File: config.mk
export PLATFORM = ihp-sg13g2
export DESIGN_NAME = serializer_flat
export DESIGN_NICKNAME = d
export VERILOG_FILES = /design/src/rtl/serializer_if.sv /design/src/rtl/serializer.sv /design/src/flat_wrapper.sv
export SDC_FILE = /design/constraint.sdc
export NUM_CORES = 1
export LEC_CHECK = 0
export BUFFER_PORTS_ARGS = -buffer_cell sg13g2_buf_2
export CAP_MARGIN = 20
export CORE_MARGIN = 35
export CORE_UTILIZATION = 40
export CTS_CLUSTER_SIZE = 4
export DETAILED_ROUTE_END_ITERATION = 16
export GPL_TIMING_DRIVEN = 0
export HOLD_SLACK_MARGIN = 0.1
export PLACE_DENSITY_LB_ADDON = 0.3
export SYNTH_ARGS = -nofsm -noshare
export SYNTH_HDL_FRONTEND = slang
export SYNTH_SLANG_ARGS = --single-unit
File: constraint.sdc
create_clock -name t_clk -period 1.25 [get_ports t_clk]
set_input_delay 0.3125 -clock t_clk [delete_from_list [all_inputs] [get_ports t_clk]]
set_output_delay 0.3125 -clock t_clk [all_outputs]
set_load 0.005 [all_outputs]
File: src/rtl/serializer_if.sv
`timescale 1ns/1ps
// serializer_if: byte-wide valid/ready input side and serial line status
// outputs of the serializer, bundled so producer and line side share one port.
interface serializer_if;
    logic [7:0] data_in;
    logic       data_valid;
    logic       data_ready;
    logic       data_out;
    logic       busy;
    logic       frame_done;

    // Producer / observer side (drives bytes, watches the line).
    modport master (
        output data_in,
        output data_valid,
        input  data_ready,
        input  data_out,
        input  busy,
        input  frame_done
    );

    // Serializer side.
    modport slave (
        input  data_in,
        input  data_valid,
        output data_ready,
        output data_out,
        output busy,
        output frame_done
    );
endinterface

File: src/rtl/serializer.sv
`timescale 1ns/1ps
// serializer: collects four accepted bytes into a frame buffer and shifts the
// resulting 32-bit frame out MSB-first, one bit per t_clk edge. The top nibble
// of the first byte is replaced by the 4'b1010 sync header. The frame buffer
// and the shift register are independent, so the next frame fills while the
// current one is on the line and can follow it without an idle bit.
// Optional build macro SERIALIZER_IDLE_GAP_EN: inserts exactly two idle (0)
// cycles after every frame before the next one may start.
module serializer (
    input  logic        t_clk,
    input  logic        rst_n,
    serializer_if.slave bus
);

    localparam int         BYTES    = 4;
    localparam logic [3:0] SYNC_HDR = 4'b1010;
    localparam logic [2:0] FULL     = 3'd4;
    localparam logic [4:0] LAST_IDX = 5'd31;

`ifdef SERIALIZER_IDLE_GAP_EN
    typedef enum logic [1:0] {
        IDLE  = 2'd0,
        SHIFT = 2'd1,
        GAP   = 2'd2
    } state_t;
`else
    typedef enum logic [1:0] {
        IDLE  = 2'd0,
        SHIFT = 2'd1
    } state_t;
`endif

    state_t      state_q, state_d;
    logic [2:0]  count_q, count_d;
    logic [31:0] shift_q, shift_d;
    logic [4:0]  bit_cnt_q, bit_cnt_d;
    logic        data_out_q, data_out_d;
`ifdef SERIALIZER_IDLE_GAP_EN
    logic        gap_cnt_q, gap_cnt_d;
`endif

    logic        accept;
    logic        frame_full;
    logic        load;
    logic [31:0] frame_word;

    // A byte is taken whenever the buffer has room; a full buffer stalls the
    // producer until the shifter takes the frame.
    assign accept     = bus.data_valid && (count_q < FULL);
    assign frame_full = (count_q == FULL);

    // ------------------------------------------------------------------
    // Frame buffer: one register per byte slot, written in arrival order.
    // Slot 0 stores the header-substituted byte so the assembled word is
    // ready to load as-is.
    // ------------------------------------------------------------------
    genvar gi;
    generate
        for (gi = 0; gi < BYTES; gi++) begin : g_slot
            logic [7:0] slot_q;
            logic [7:0] slot_in;

            if (gi == 0) begin : g_hdr
                assign slot_in = {SYNC_HDR, bus.data_in[3:0]};
            end else begin : g_plain
                assign slot_in = bus.data_in;
            end

            // Capture the incoming byte into the slot selected by the fill count.
            always_ff @(posedge t_clk or negedge rst_n) begin
                if (!rst_n) begin
                    slot_q <= '0;
                end else if (accept && (count_q == 3'(gi))) begin
                    slot_q <= slot_in;
                end
            end

            // Byte 0 occupies the most significant position of the frame.
            assign frame_word[31 - 8*gi -: 8] = slot_q;
        end
    endgenerate

    // ------------------------------------------------------------------
    // Next-state logic for the line FSM, shifter and fill count.
    // ------------------------------------------------------------------

    // Decide line activity for the coming edge and whether the buffer loads.
    always_comb begin
        state_d    = state_q;
        shift_d    = shift_q;
        bit_cnt_d  = bit_cnt_q;
        data_out_d = data_out_q;
        load       = 1'b0;
`ifdef SERIALIZER_IDLE_GAP_EN
        gap_cnt_d  = gap_cnt_q;
`endif

        case (state_q)
            IDLE: begin
                data_out_d = 1'b0;
                if (frame_full) begin
                    load = 1'b1;
                end
            end

            SHIFT: begin
                if (bit_cnt_q != 5'd0) begin
                    // shift_q holds the bits still to be sent, next one on top.
                    data_out_d = shift_q[31];
                    shift_d    = {shift_q[30:0], 1'b0};
                    bit_cnt_d  = bit_cnt_q - 5'd1;
                end else begin
`ifdef SERIALIZER_IDLE_GAP_EN
                    // Bit 0 is on the line: always follow with the idle gap.
                    state_d    = GAP;
                    gap_cnt_d  = 1'b0;
                    data_out_d = 1'b0;
`else
                    // Bit 0 is on the line: chain straight into a waiting frame.
                    if (frame_full) begin
                        load = 1'b1;
                    end else begin
                        state_d    = IDLE;
                        data_out_d = 1'b0;
                    end
`endif
                end
            end

`ifdef SERIALIZER_IDLE_GAP_EN
            GAP: begin
                data_out_d = 1'b0;
                if (!gap_cnt_q) begin
                    gap_cnt_d = 1'b1;
                end else if (frame_full) begin
                    load = 1'b1;
                end else begin
                    state_d = IDLE;
                end
            end
`endif

            default: begin
                state_d    = IDLE;
                data_out_d = 1'b0;
            end
        endcase

        // Loading puts bit 31 on the line at the same edge; the shifter keeps
        // the remaining 31 bits left-aligned.
        if (load) begin
            state_d    = SHIFT;
            data_out_d = frame_word[31];
            shift_d    = {frame_word[30:0], 1'b0};
            bit_cnt_d  = LAST_IDX;
        end
    end

    // Fill count: cleared by a load, advanced by an accept (never both).
    always_comb begin
        count_d = count_q;
        if (load) begin
            count_d = 3'd0;
        end else if (accept) begin
            count_d = count_q + 3'd1;
        end
    end

    // ------------------------------------------------------------------
    // State registers.
    // ------------------------------------------------------------------

    // Register line state; reset forces the line low and the buffer empty.
    always_ff @(posedge t_clk or negedge rst_n) begin
        if (!rst_n) begin
            state_q    <= IDLE;
            count_q    <= 3'd0;
            shift_q    <= '0;
            bit_cnt_q  <= '0;
            data_out_q <= 1'b0;
        end else begin
            state_q    <= state_d;
            count_q    <= count_d;
            shift_q    <= shift_d;
            bit_cnt_q  <= bit_cnt_d;
            data_out_q <= data_out_d;
        end
    end

`ifdef SERIALIZER_IDLE_GAP_EN
    // Track which of the two idle-gap cycles is on the line.
    always_ff @(posedge t_clk or negedge rst_n) begin
        if (!rst_n) begin
            gap_cnt_q <= 1'b0;
        end else begin
            gap_cnt_q <= gap_cnt_d;
        end
    end
`endif

    // ------------------------------------------------------------------
    // Outputs, all derived from registered state.
    // ------------------------------------------------------------------
    assign bus.data_ready = (count_q < FULL);
    assign bus.data_out   = data_out_q;
    assign bus.busy       = (state_q == SHIFT);
    assign bus.frame_done = (state_q == SHIFT) && (bit_cnt_q == 5'd0);

endmodule

File: src/flat_wrapper.sv
// flat-port wrapper written by rule: the top's interface ports become plain ports
module serializer_flat 
  (t_clk, rst_n, bus_data_in, bus_data_valid, bus_data_ready, bus_data_out, bus_busy, bus_frame_done);
  serializer_if bus_i ();
  input  logic t_clk;
  input  logic rst_n;
  input wire logic [$bits(bus_i.data_in)-1:0] bus_data_in;
  input wire logic [$bits(bus_i.data_valid)-1:0] bus_data_valid;
  output wire logic [$bits(bus_i.data_ready)-1:0] bus_data_ready;
  output wire logic [$bits(bus_i.data_out)-1:0] bus_data_out;
  output wire logic [$bits(bus_i.busy)-1:0] bus_busy;
  output wire logic [$bits(bus_i.frame_done)-1:0] bus_frame_done;
  assign bus_i.data_in = bus_data_in;
  assign bus_i.data_valid = bus_data_valid;
  assign bus_data_ready = bus_i.data_ready;
  assign bus_data_out = bus_i.data_out;
  assign bus_busy = bus_i.busy;
  assign bus_frame_done = bus_i.frame_done;
  serializer u_core (.t_clk(t_clk), .rst_n(rst_n), .bus(bus_i));
endmodule
==> results of run 1 <==
==> per-stage QoR <==
step | util | power (W) | std cells
5_1_grt | 0.488 | 0.00927 | 280
3_5_place_dp | 0.442 | 0.00710 | 246
4_1_cts | 0.480 | 0.00880 | 277
6_report | 0.488 | 0.00888 | 280
2_1_floorplan | - | 0.00658 | 212
3_3_place_gp | 0.431 | 0.00698 | 226
==> sequential cells by signal, indices dropped and copies added, names as in the netlist <==
name	flops
u_core.bus.data_out	1
u_core.count_q	3
u_core.shift_q	31
u_core.g_slot.slot_q	29
u_core.bit_cnt_q	5
u_core.state_q	1
==> layer usage <==
layer   wire, µm  up-vias
Metal2      4690      835
Metal4        56        0
Metal1         -      945
Metal3      4250       12
Metal5         0        -
==> power by group through the flow <==
stage / sequential, W / combinational, W / clock [W]
2_1_floorplan: 0.00471 / 0.00187 / 0
3_3_place_gp: 0.00483 / 0.00215 / 0
3_5_place_dp: 0.00483 / 0.00226 / 0
4_1_cts: 0.00481 / 0.00235 / 0.00164
5_1_grt: 0.00489 / 0.00264 / 0.00173
6_report: 0.00481 / 0.00247 / 0.00160
==> critical path, cell delays in order (launching register included) <==
cell	delay [ps]
dfrbpq_2	190
nor3_2	110
nand3b_1	140
nor2_1	80
buf_2	90
==> placed cells by master, fill, tap and decap left out, types with 2 or more instances in the layout <==
master,netlist,routed
mux2_1,76,76
dfrbpq_1,70,65
buf_8,6,23
buf_1,1,19
inv_1,5,15
buf_2,0,15
buf_4,2,9
mux2_2,9,9
o21ai_1,5,5
dfrbpq_2,0,5
nand3b_1,4,4
nor2_1,5,4
and2_1,4,4
nand3_1,4,4
nor2_2,2,3
xnor2_1,3,3
a22oi_1,3,3
nor3_2,1,2
buf_16,1,2
a21oi_1,2,2
nand2_1,2,2
==> what timing repair did <==
item                                   CTS  global route
setup buffers                            4             3
resized for setup                       13            11
gates cloned                             0             0
pin swaps                                3             5
endpoints found under the hold margin    0             0
setup endpoints to repair               32            39
==> worst max path at each step <==
stage / start / to / slack, ps
floorplan: u_core.count_q[0] / u_core.shift_q[27] / 230
global placement: rst_n / u_core.shift_q[23] / -200
detailed placement: u_core.count_q[0] / u_core.shift_q[2] / -140
CTS: u_core.bit_cnt_q[1] / bus_frame_done / -20
global route: u_core.bit_cnt_q[2] / bus_frame_done / -100
finish: u_core.bit_cnt_q[0] / bus_frame_done / -10
==> layout make-up <==
class | instances | area (µm²) | share of cell area
flip-flops and latches | 70 | 3440 | 0.524
inverters | 5 | 27.2 | 0.00415
plain buffers | 10 | 223 | 0.0340
clock inverters | 10 | 54.4 | 0.00830
repair buffers | 41 | 423 | 0.0645
multi-input cells | 127 | 2000 | 0.305
clock buffers | 17 | 392 | 0.0598
==> kinds of logic (layout without fill, tap and decap cells) <==
kind of cell    after synthesis  after routing  share of synthesized area
compound gates               11             11                     0.0192
buf+inv                      15             83                     0.0442
xor+xnor                      4              4                     0.0102
mux                          85             85                      0.275
flops                        70             70                      0.605
simple gates                 27             27                     0.0467
==> results_dict.tcl, run 1 <==
set metrics [dict create \
    status "finished, violations left" \
    failed_checks "fanout limit, setup timing" \
    synth_area_um2 5670 \
    synth_area_leaders "dfrbpq_1 60%, mux2_1 24%, mux2_2 3.2%, buf_8 2.5%, nand3b_1 0.90%" \
    holdWs_ps 200 \
    r2r_cells 7 \
    p_int_w 0.00708 \
    root_buffer "buf_4" \
    die_y_um 189 \
    dpl_cell_area_um2 5940 \
    crit_type "flip-flop to primary output" \
    p_sw_w 0.00180 \
    coreArea_um2 13400 \
    crit_arrival_ps 950 \
    synth_cells 212 \
    fillers 727 \
    cts.sinks 70 \
    grt_use_total 0.0354 \
    rsz0062_at_grt "yes" \
    vias 1792 \
    grt_use_metal3 0.0606 \
    grt-busiest-layer "Metal2" \
    setup_slack_ps -11.5 \
    worst_pin_slew_ps 433 \
    cap_violations 0 \
    fin_crit_sh 1.01 \
    combPwrFrac 0.278 \
    ys_seq_area_frac 0.605 \
    rr_startpoint "u_core.bit_cnt_q[0]" \
    area_growth_pct 15.7 \
    htreeDepth 4 \
    ant_nets 0 \
    clkSlewWorstSetupHoldPaths_ps 30 \
    finalClockSkew_ps 7.67 \
    power_density_nw_per_um2 1350 \
    clockPowerShare 0.181 \
    timing.setup.tns_ps -11.5 \
    cts_made_buffers 17 \
    fmax_mhz 793 \
    grt_start_max_net_pins 17 \
    final_nets 283 \
    final_max_slew_viol_count 0 \
    clk_latency_ps 330 \
    ys_top_cells_by_count "76 x mux2_1, 70 x dfrbpq_1, 9 x mux2_2" \
    r2r-end "u_core.shift_q[25]" \
    hold_depth 2 \
    end_kind "primary output" \
    hp-class "input pin to flip-flop" \
    p_leak_nw 481 \
    dieArea_um2 35700 \
    grt_overflow 0 \
    setup_viol 1 \
    worstPathMaxFanout 3 \
    fin_area_um2 6560 \
    ir_drop_mv 10.3 \
    dominantRegCellSynth "dfrbpq_1" \
    synth_area_leader_cell "dfrbpq_1" \
    syn-num-nets 223 \
    max_slew_margin 0.827 \
    cts_buffer_depth 2 \
    wl_per_cell_um 32.1 \
    boundaryPins 15 \
    worst_hold_startpoint "bus_data_in[4]" \
    drive_above_1_share 0.246 \
    dieWidth_um 189 \
    pwr-share-seq 0.541 \
    synth_top_area_frac 0.605 \
    metal2_usage 0.0830 \
    min_period_ps 1260 \
    ctsHoldBuffers 0 \
    avgSynthCellArea_um2 26.7 \
    metal4_usage 0 \
    ys_ff_latch 70 \
    placementRows 30 \
    drv_fanout 1 \
    io_buffers 14 \
    yosysWarningCount 1 \
    antenna_cells 0 \
    grt_pass1_wl_um 13900 \
    place_hpwl_um 6310 \
    routed_via_density 6.40 \
    finalHoldViolations 0 \
    drt_iter0_markers 113 \
    start_util 0.422 \
    yosysMostFrequentCell "mux2_1" \
    synth_cell_types 25 \
    taps 0 \
    r2r_slack_ps 60 \
    gp_congestion 0.481 \
    required_ps 940 \
    whs_endpoint "u_core.g_slot[1].slot_q[4]" \
    critPathLaunchType "flip-flop" \
    wirelength_um 8990 \
    grt_pass1_vias 1997 \
    antenna_found_initial 0 \
    dp_worst_setup_slack_ps -138 \
    switching_share 0.203 \
    cts_tree "built" \
    first_pass_iters 6 \
    drc_errors 0 \
]
(Power assumes the default switching activity.)
==> run 2: changes to the inputs <==
--- a/config.mk
+++ b/config.mk
@@ -5,12 +5,12 @@
 export SDC_FILE = /design/constraint.sdc
 export NUM_CORES = 1
 export LEC_CHECK = 0
-export BUFFER_PORTS_ARGS = -buffer_cell sg13g2_buf_2
 export CAP_MARGIN = 20
 export CORE_MARGIN = 35
 export CORE_UTILIZATION = 40
 export CTS_CLUSTER_SIZE = 4
 export DETAILED_ROUTE_END_ITERATION = 16
+export DONT_BUFFER_PORTS = 1
 export GPL_TIMING_DRIVEN = 0
 export HOLD_SLACK_MARGIN = 0.1
 export PLACE_DENSITY_LB_ADDON = 0.3
==> run 2 against run 1 <==
  * The flow finishes with violations (fanout limit)
  * Sequential power barely moved
  * Final cell count decreased by 5.0%
  * Combinational power shrank 4%
  * Global-route usage is 0.25 points lower
  * Wire length decreased by 4.8%
  * Non-clock buffer count fell by 14
  * Clock power about the same
  * Worst setup slack improved by 68 ps
  * Power shrank 0.95%
  * Maximum frequency rose by 5.7%
  * Critical endpoint unchanged
  * Largest cell class unchanged
  * Largest power group unchanged
  * Highest routed layer is now Metal5
==> results_dict.tcl, run 2 (synthesized netlist as in run 1, its figures left out) <==
set metrics [dict create \
    status "finished, violations left" \
    failed_checks "fanout limit" \
    dieArea_um2 35700 \
    crit_path_top_delay_cell "dfrbpq_2" \
    boundaryPins 15 \
    final_nets 269 \
    start_util 0.422 \
    cp_slowest_stage_delay_ps 200 \
    grt_use_total 0.0329 \
    route.metal4.wl_um 89 \
    worstPathMaxFanout 4 \
    fin_util 0.486 \
    highest_layer "Metal5" \
    worst_pin_slew_ps 291 \
    wl_per_cell_um 32.2 \
    crit_chain "nor3_2 -> nand3b_1 -> nor2_2" \
    htreeDepth 4 \
    ant_nets 0 \
    cts_buffer_depth 2 \
    placementRows 30 \
    drv_fanout 1 \
    dieWidth_um 189 \
    crit_type "flip-flop to primary output" \
    ir_drop_mv 16.7 \
    grt_pass1_wl_um 13000 \
    cts_tree "built" \
    finalHoldViolations 0 \
    cap_violations 0 \
    max_slew_margin 0.884 \
    wirelength_um 8570 \
    setup_viol 0 \
    grt_overflow 0 \
    grt_start_max_net_pins 71 \
    required_ps 940 \
    fin_crit_sh 0.955 \
    layout_commonest_cell "mux2_1" \
    rsz0062_at_grt "yes" \
    clkSlewWorstSetupHoldPaths_ps 30 \
    fmax_mhz 838 \
    place_hpwl_um 5580 \
    critPathLaunchType "flip-flop" \
    setup_slack_ps 56.0 \
    coreArea_um2 13400 \
    cts_made_buffers 17 \
    largest_reg_flops 31 \
    first_pass_iters 4 \
    max_flop_register "u_core.shift_q" \
    root_buffer "buf_4" \
    finalClockSkew_ps 2.51 \
    dp_worst_setup_slack_ps -135 \
    crit_arrival_ps 880 \
    min_period_ps 1190 \
    fillers 709 \
    wl_metal3_um 4140 \
    wl_metal2_um 4330 \
    layout_common_cells "76 x mux2_1, 65 x dfrbpq_1, 26 x buf_8" \
    gp_congestion 0.483 \
    reg_top3 "u_core.shift_q (31), u_core.g_slot.slot_q (29), u_core.bit_cnt_q (5)" \
    power_density_nw_per_um2 1340 \
    io_buffers 0 \
    antenna_cells 0 \
    drive_above_1_share 0.207 \
    die_y_um 189 \
    antenna_found_initial 0 \
    drt_iter0_markers 99 \
    end_kind "primary output" \
    vias 1748 \
    routed_via_density 6.57 \
    final_max_slew_viol_count 0 \
    area_growth_pct 15.3 \
    clk_latency_ps 330 \
    drc_errors 0 \
    p_leak_nw 486 \
    hp-class "input pin to async pin" \
    cts.sinks 70 \
    taps 0 \
    grt_pass1_vias 1904 \
]
## run 2: cell count changes in the layout (fill, tap and decap cells not counted), moves of 2 or more
cell           before  now
buf_1              19    8
buf_2              15    0
buf_4               9    7
buf_8              23   26
dlygate4sd3_1       0   12
## run 2: cell type report
class / count / area, µm² / share of cell area
Timing Repair Buffer: 27 / 399 / 0.0610
Clock buffer: 17 / 392 / 0.0599
Buffer: 10 / 223 / 0.0341
Inverter: 5 / 27.2 / 0.00416
Multi-Input combinational cell: 127 / 2000 / 0.307
Clock inverter: 10 / 54.4 / 0.00832
Sequential cell: 70 / 3440 / 0.526
## run 2: worst paths after layout
path	start	endpoint	slack (ps)	depth (start not counted)
worst max register to register	u_core.count_q[1]	u_core.shift_q[2]	80	7
worst min register to register	u_core.shift_q[29]	u_core.shift_q[29]	290	2
min in group t_clk	bus_data_in[3]	u_core.g_slot[2].slot_q[3]	120	1
max in group asynchronous	rst_n	u_core.g_slot[2].slot_q[4]	1100	0
worst min-delay path	rst_n	u_core.g_slot[3].slot_q[2]	90	0
worst max-delay path	u_core.bit_cnt_q[2]	bus_frame_done	60	3
## run 2: metrics by stage
stage               total power [W]  TNS, ps  hold slack [ps]  instances  instance area [µm²]
finish                      0.00879        0             91.8        266                 6540
global route                0.00916    -8.75              103        266                 6540
CTS                         0.00872        0              101        254                 6310
detailed placement          0.00701    -3290              286        220                 5730
global placement            0.00691        0              280        212                 5670
floorplan                   0.00658        0              266        212                 5670
## run 2: critical path: cells and delay by family (launching register included)
kind          cells  cell delay, ps
simple gates      3             360
flops             1             200
## run 2: power by group
part	internal, W	switching (W)
Clock	0.000986	0.000611
Sequential	0.00444	0.000396
Combinational	0.00162	0.000738
## run 2: routing by layer
layer   global-route usage  vias up
Metal5                   0        -
Metal4                   0        2
Metal3              0.0597       19
Metal2              0.0730      812
Metal1                   -      915
## run 2: what timing repair did
action                                  4_1_cts  5_1_grt
gates resized for setup                      13       12
endpoints found under the hold margin        10       13
pin swaps                                     1        4
endpoints found under the setup margin       30       32
hold buffers                                  5        7
setup buffers                                 2        5
==> run 3: changes to the inputs <==
--- a/config.mk
+++ b/config.mk
@@ -6,7 +6,7 @@
 export NUM_CORES = 1
 export LEC_CHECK = 0
 export CAP_MARGIN = 20
-export CORE_MARGIN = 35
+export CORE_MARGIN = 20
 export CORE_UTILIZATION = 40
 export CTS_CLUSTER_SIZE = 4
 export DETAILED_ROUTE_END_ITERATION = 16
==> run 3 against run 2 <==
  * The flow still finishes with violations (fanout limit)
  * Maximum frequency decreased by 2.6%
  * Count of clock-buffer cells in the layout unchanged
  * Utilization increased by 0.55 points
  * Critical endpoint unchanged
  * Design area increased by 1.1%
  * Clock skew increased by 1.2 ps
  * First-iteration DRC count decreased by 12%
  * Sequential share of layout area decreased by 0.65 points
  * Combinational power about the same
  * Critical path depth unchanged
  * Die area decreased by 29%
==> results_dict.tcl, run 3 (synthesized netlist as in run 1, its figures left out) <==
set metrics [dict create \
    cts.sinks 70 \
    worst_pin_slew_ps 293 \
    ir_drop_mv 15.8 \
    cts_buffer_depth 2 \
    status "finished, violations left" \
    crit_path_top_delay_cell "dfrbpq_2" \
    fin_util 0.492 \
    dp_worst_setup_slack_ps -125 \
    root_buffer "buf_4" \
    area_growth_pct 16.6 \
    htreeDepth 4 \
    dieWidth_um 159 \
    drive_above_1_share 0.197 \
    layout_commonest_cell "mux2_1" \
    finalClockSkew_ps 3.73 \
    dieArea_um2 25300 \
    min_period_ps 1230 \
    hp-class "input pin to async pin" \
    layout_common_cells "76 x mux2_1, 67 x dfrbpq_1, 26 x buf_8" \
    max_flop_register "u_core.shift_q" \
    antenna_cells 0 \
    first_pass_iters 4 \
    seq_area_um2 3430 \
    rsz0062_at_grt "yes" \
    max_slew_margin 0.883 \
    grt_use_total 0.0471 \
    clk_latency_ps 330 \
    p_leak_nw 485 \
    grt_pass1_vias 1931 \
    setup_viol 0 \
    fin_area_um2 6610 \
    cap_violations 0 \
    die_y_um 159 \
    wl_per_cell_um 30.8 \
    start_util 0.422 \
    routed_via_density 6.54 \
    grt_overflow 0 \
    dp_cells 220 \
    worstPathMaxFanout 5 \
    vias 1792 \
    grt_start_max_net_pins 71 \
    final_max_slew_viol_count 0 \
    required_ps 940 \
    fmax_mhz 816 \
    drt_iter0_markers 87 \
    final_cells 274 \
    critPathLaunchType "flip-flop" \
    dpl_cell_area_um2 5730 \
    setup_slack_ps 24.6 \
    largest_reg_flops 31 \
    fillers 705 \
    ant_nets 0 \
    fin_crit_sh 0.980 \
    placementRows 30 \
    power_density_nw_per_um2 1330 \
    crit_arrival_ps 910 \
    cp_slowest_stage_delay_ps 210 \
    drc_errors 0 \
    place_hpwl_um 5210 \
    cts_tree "built" \
    cts_made_buffers 17 \
    grt_pass1_wl_um 13100 \
    gp_congestion 0.472 \
    failed_checks "fanout limit" \
    io_buffers 0 \
    wirelength_um 8450 \
    clkSlewWorstSetupHoldPaths_ps 30 \
    crit_chain "nor3_2 -> nand3b_1 -> nor2_2" \
    taps 0 \
    finalHoldViolations 0 \
    reg_top3 "u_core.shift_q (31), u_core.g_slot.slot_q (29), u_core.bit_cnt_q (5)" \
    final_nets 277 \
    multi_input_area_um2 2000 \
    drv_fanout 1 \
    antenna_found_initial 0 \
    end_kind "primary output" \
    boundaryPins 15 \
    crit_type "flip-flop to primary output" \
    coreArea_um2 13400 \
]
## run 3: cell types whose count changed in the layout (fill, tap and decap cells not counted), sizes merged
cell,delta
dlygate4sd3,+2
buf,+6
## run 3: routing by layer
layer	vias to the layer above	routed length [µm]	GRT usage
Metal5	-	2	0
Metal2	843	4320	0.111
Metal4	2	50	0
Metal1	933	-	-
Metal3	14	4080	0.0809
## run 3: final cells by class
cell class,instances,share of cell area
Sequential cell,70,0.519
Multi-Input combinational cell,127,0.303
Timing Repair Buffer,35,0.0722
Clock buffer,17,0.0593
Buffer,10,0.0337
Clock inverter,10,0.00823
Inverter,5,0.00412
## run 3: power by group
group / internal [W] / switching (W) / total, W
combinational: 0.00164 / 0.000753 / 0.00239
clock: 0.000987 / 0.000619 / 0.00161
sequential: 0.00444 / 0.000384 / 0.00482
total: 0.00706 / 0.00176 / 0.00882
## run 3: per-stage QoR
step | total power, W | TNS (ps) | hold WS [ps]
after floorplan | 0.00658 | 0 | 266
after CTS | 0.00871 | 0 | 100
after global placement | 0.00691 | 0 | 280
final | 0.00882 | 0 | 90.8
after global routing | 0.00920 | -230 | 104
after detailed placement | 0.00699 | -2940 | 286
## run 3: final timing paths
path | startpoint | end | slack [ps] | depth (start not counted)
min in group t_clk | bus_data_in[3] | u_core.g_slot[0].slot_q[3] | 110 | 1
min reg2reg | u_core.shift_q[31] | u_core.shift_q[31] | 300 | 2
min | rst_n | u_core.bit_cnt_q[3] | 90 | 0
max reg2reg | u_core.bit_cnt_q[1] | u_core.bit_cnt_q[4] | 40 | 10
max | u_core.bit_cnt_q[1] | bus_frame_done | 20 | 3
max in group asynchronous | rst_n | u_core.shift_q[3] | 720 | 1
## run 3: critical path: cells and delay by family (launching register included)
family / cells / cell delay (ps)
DFF: 1 / 210
and+or+nand+nor: 3 / 370
## run 3: what timing repair did
| item | CTS | global route |
|---|---|---|
| gates resized for setup | 14 | 10 |
| pin swaps | 1 | 2 |
| setup buffers | 8 | 6 |
| endpoints found under the setup margin | 31 | 34 |
| cloned | 0 | 0 |
| endpoints found under the hold margin | 5 | 24 |
| hold buffers | 4 | 10 |
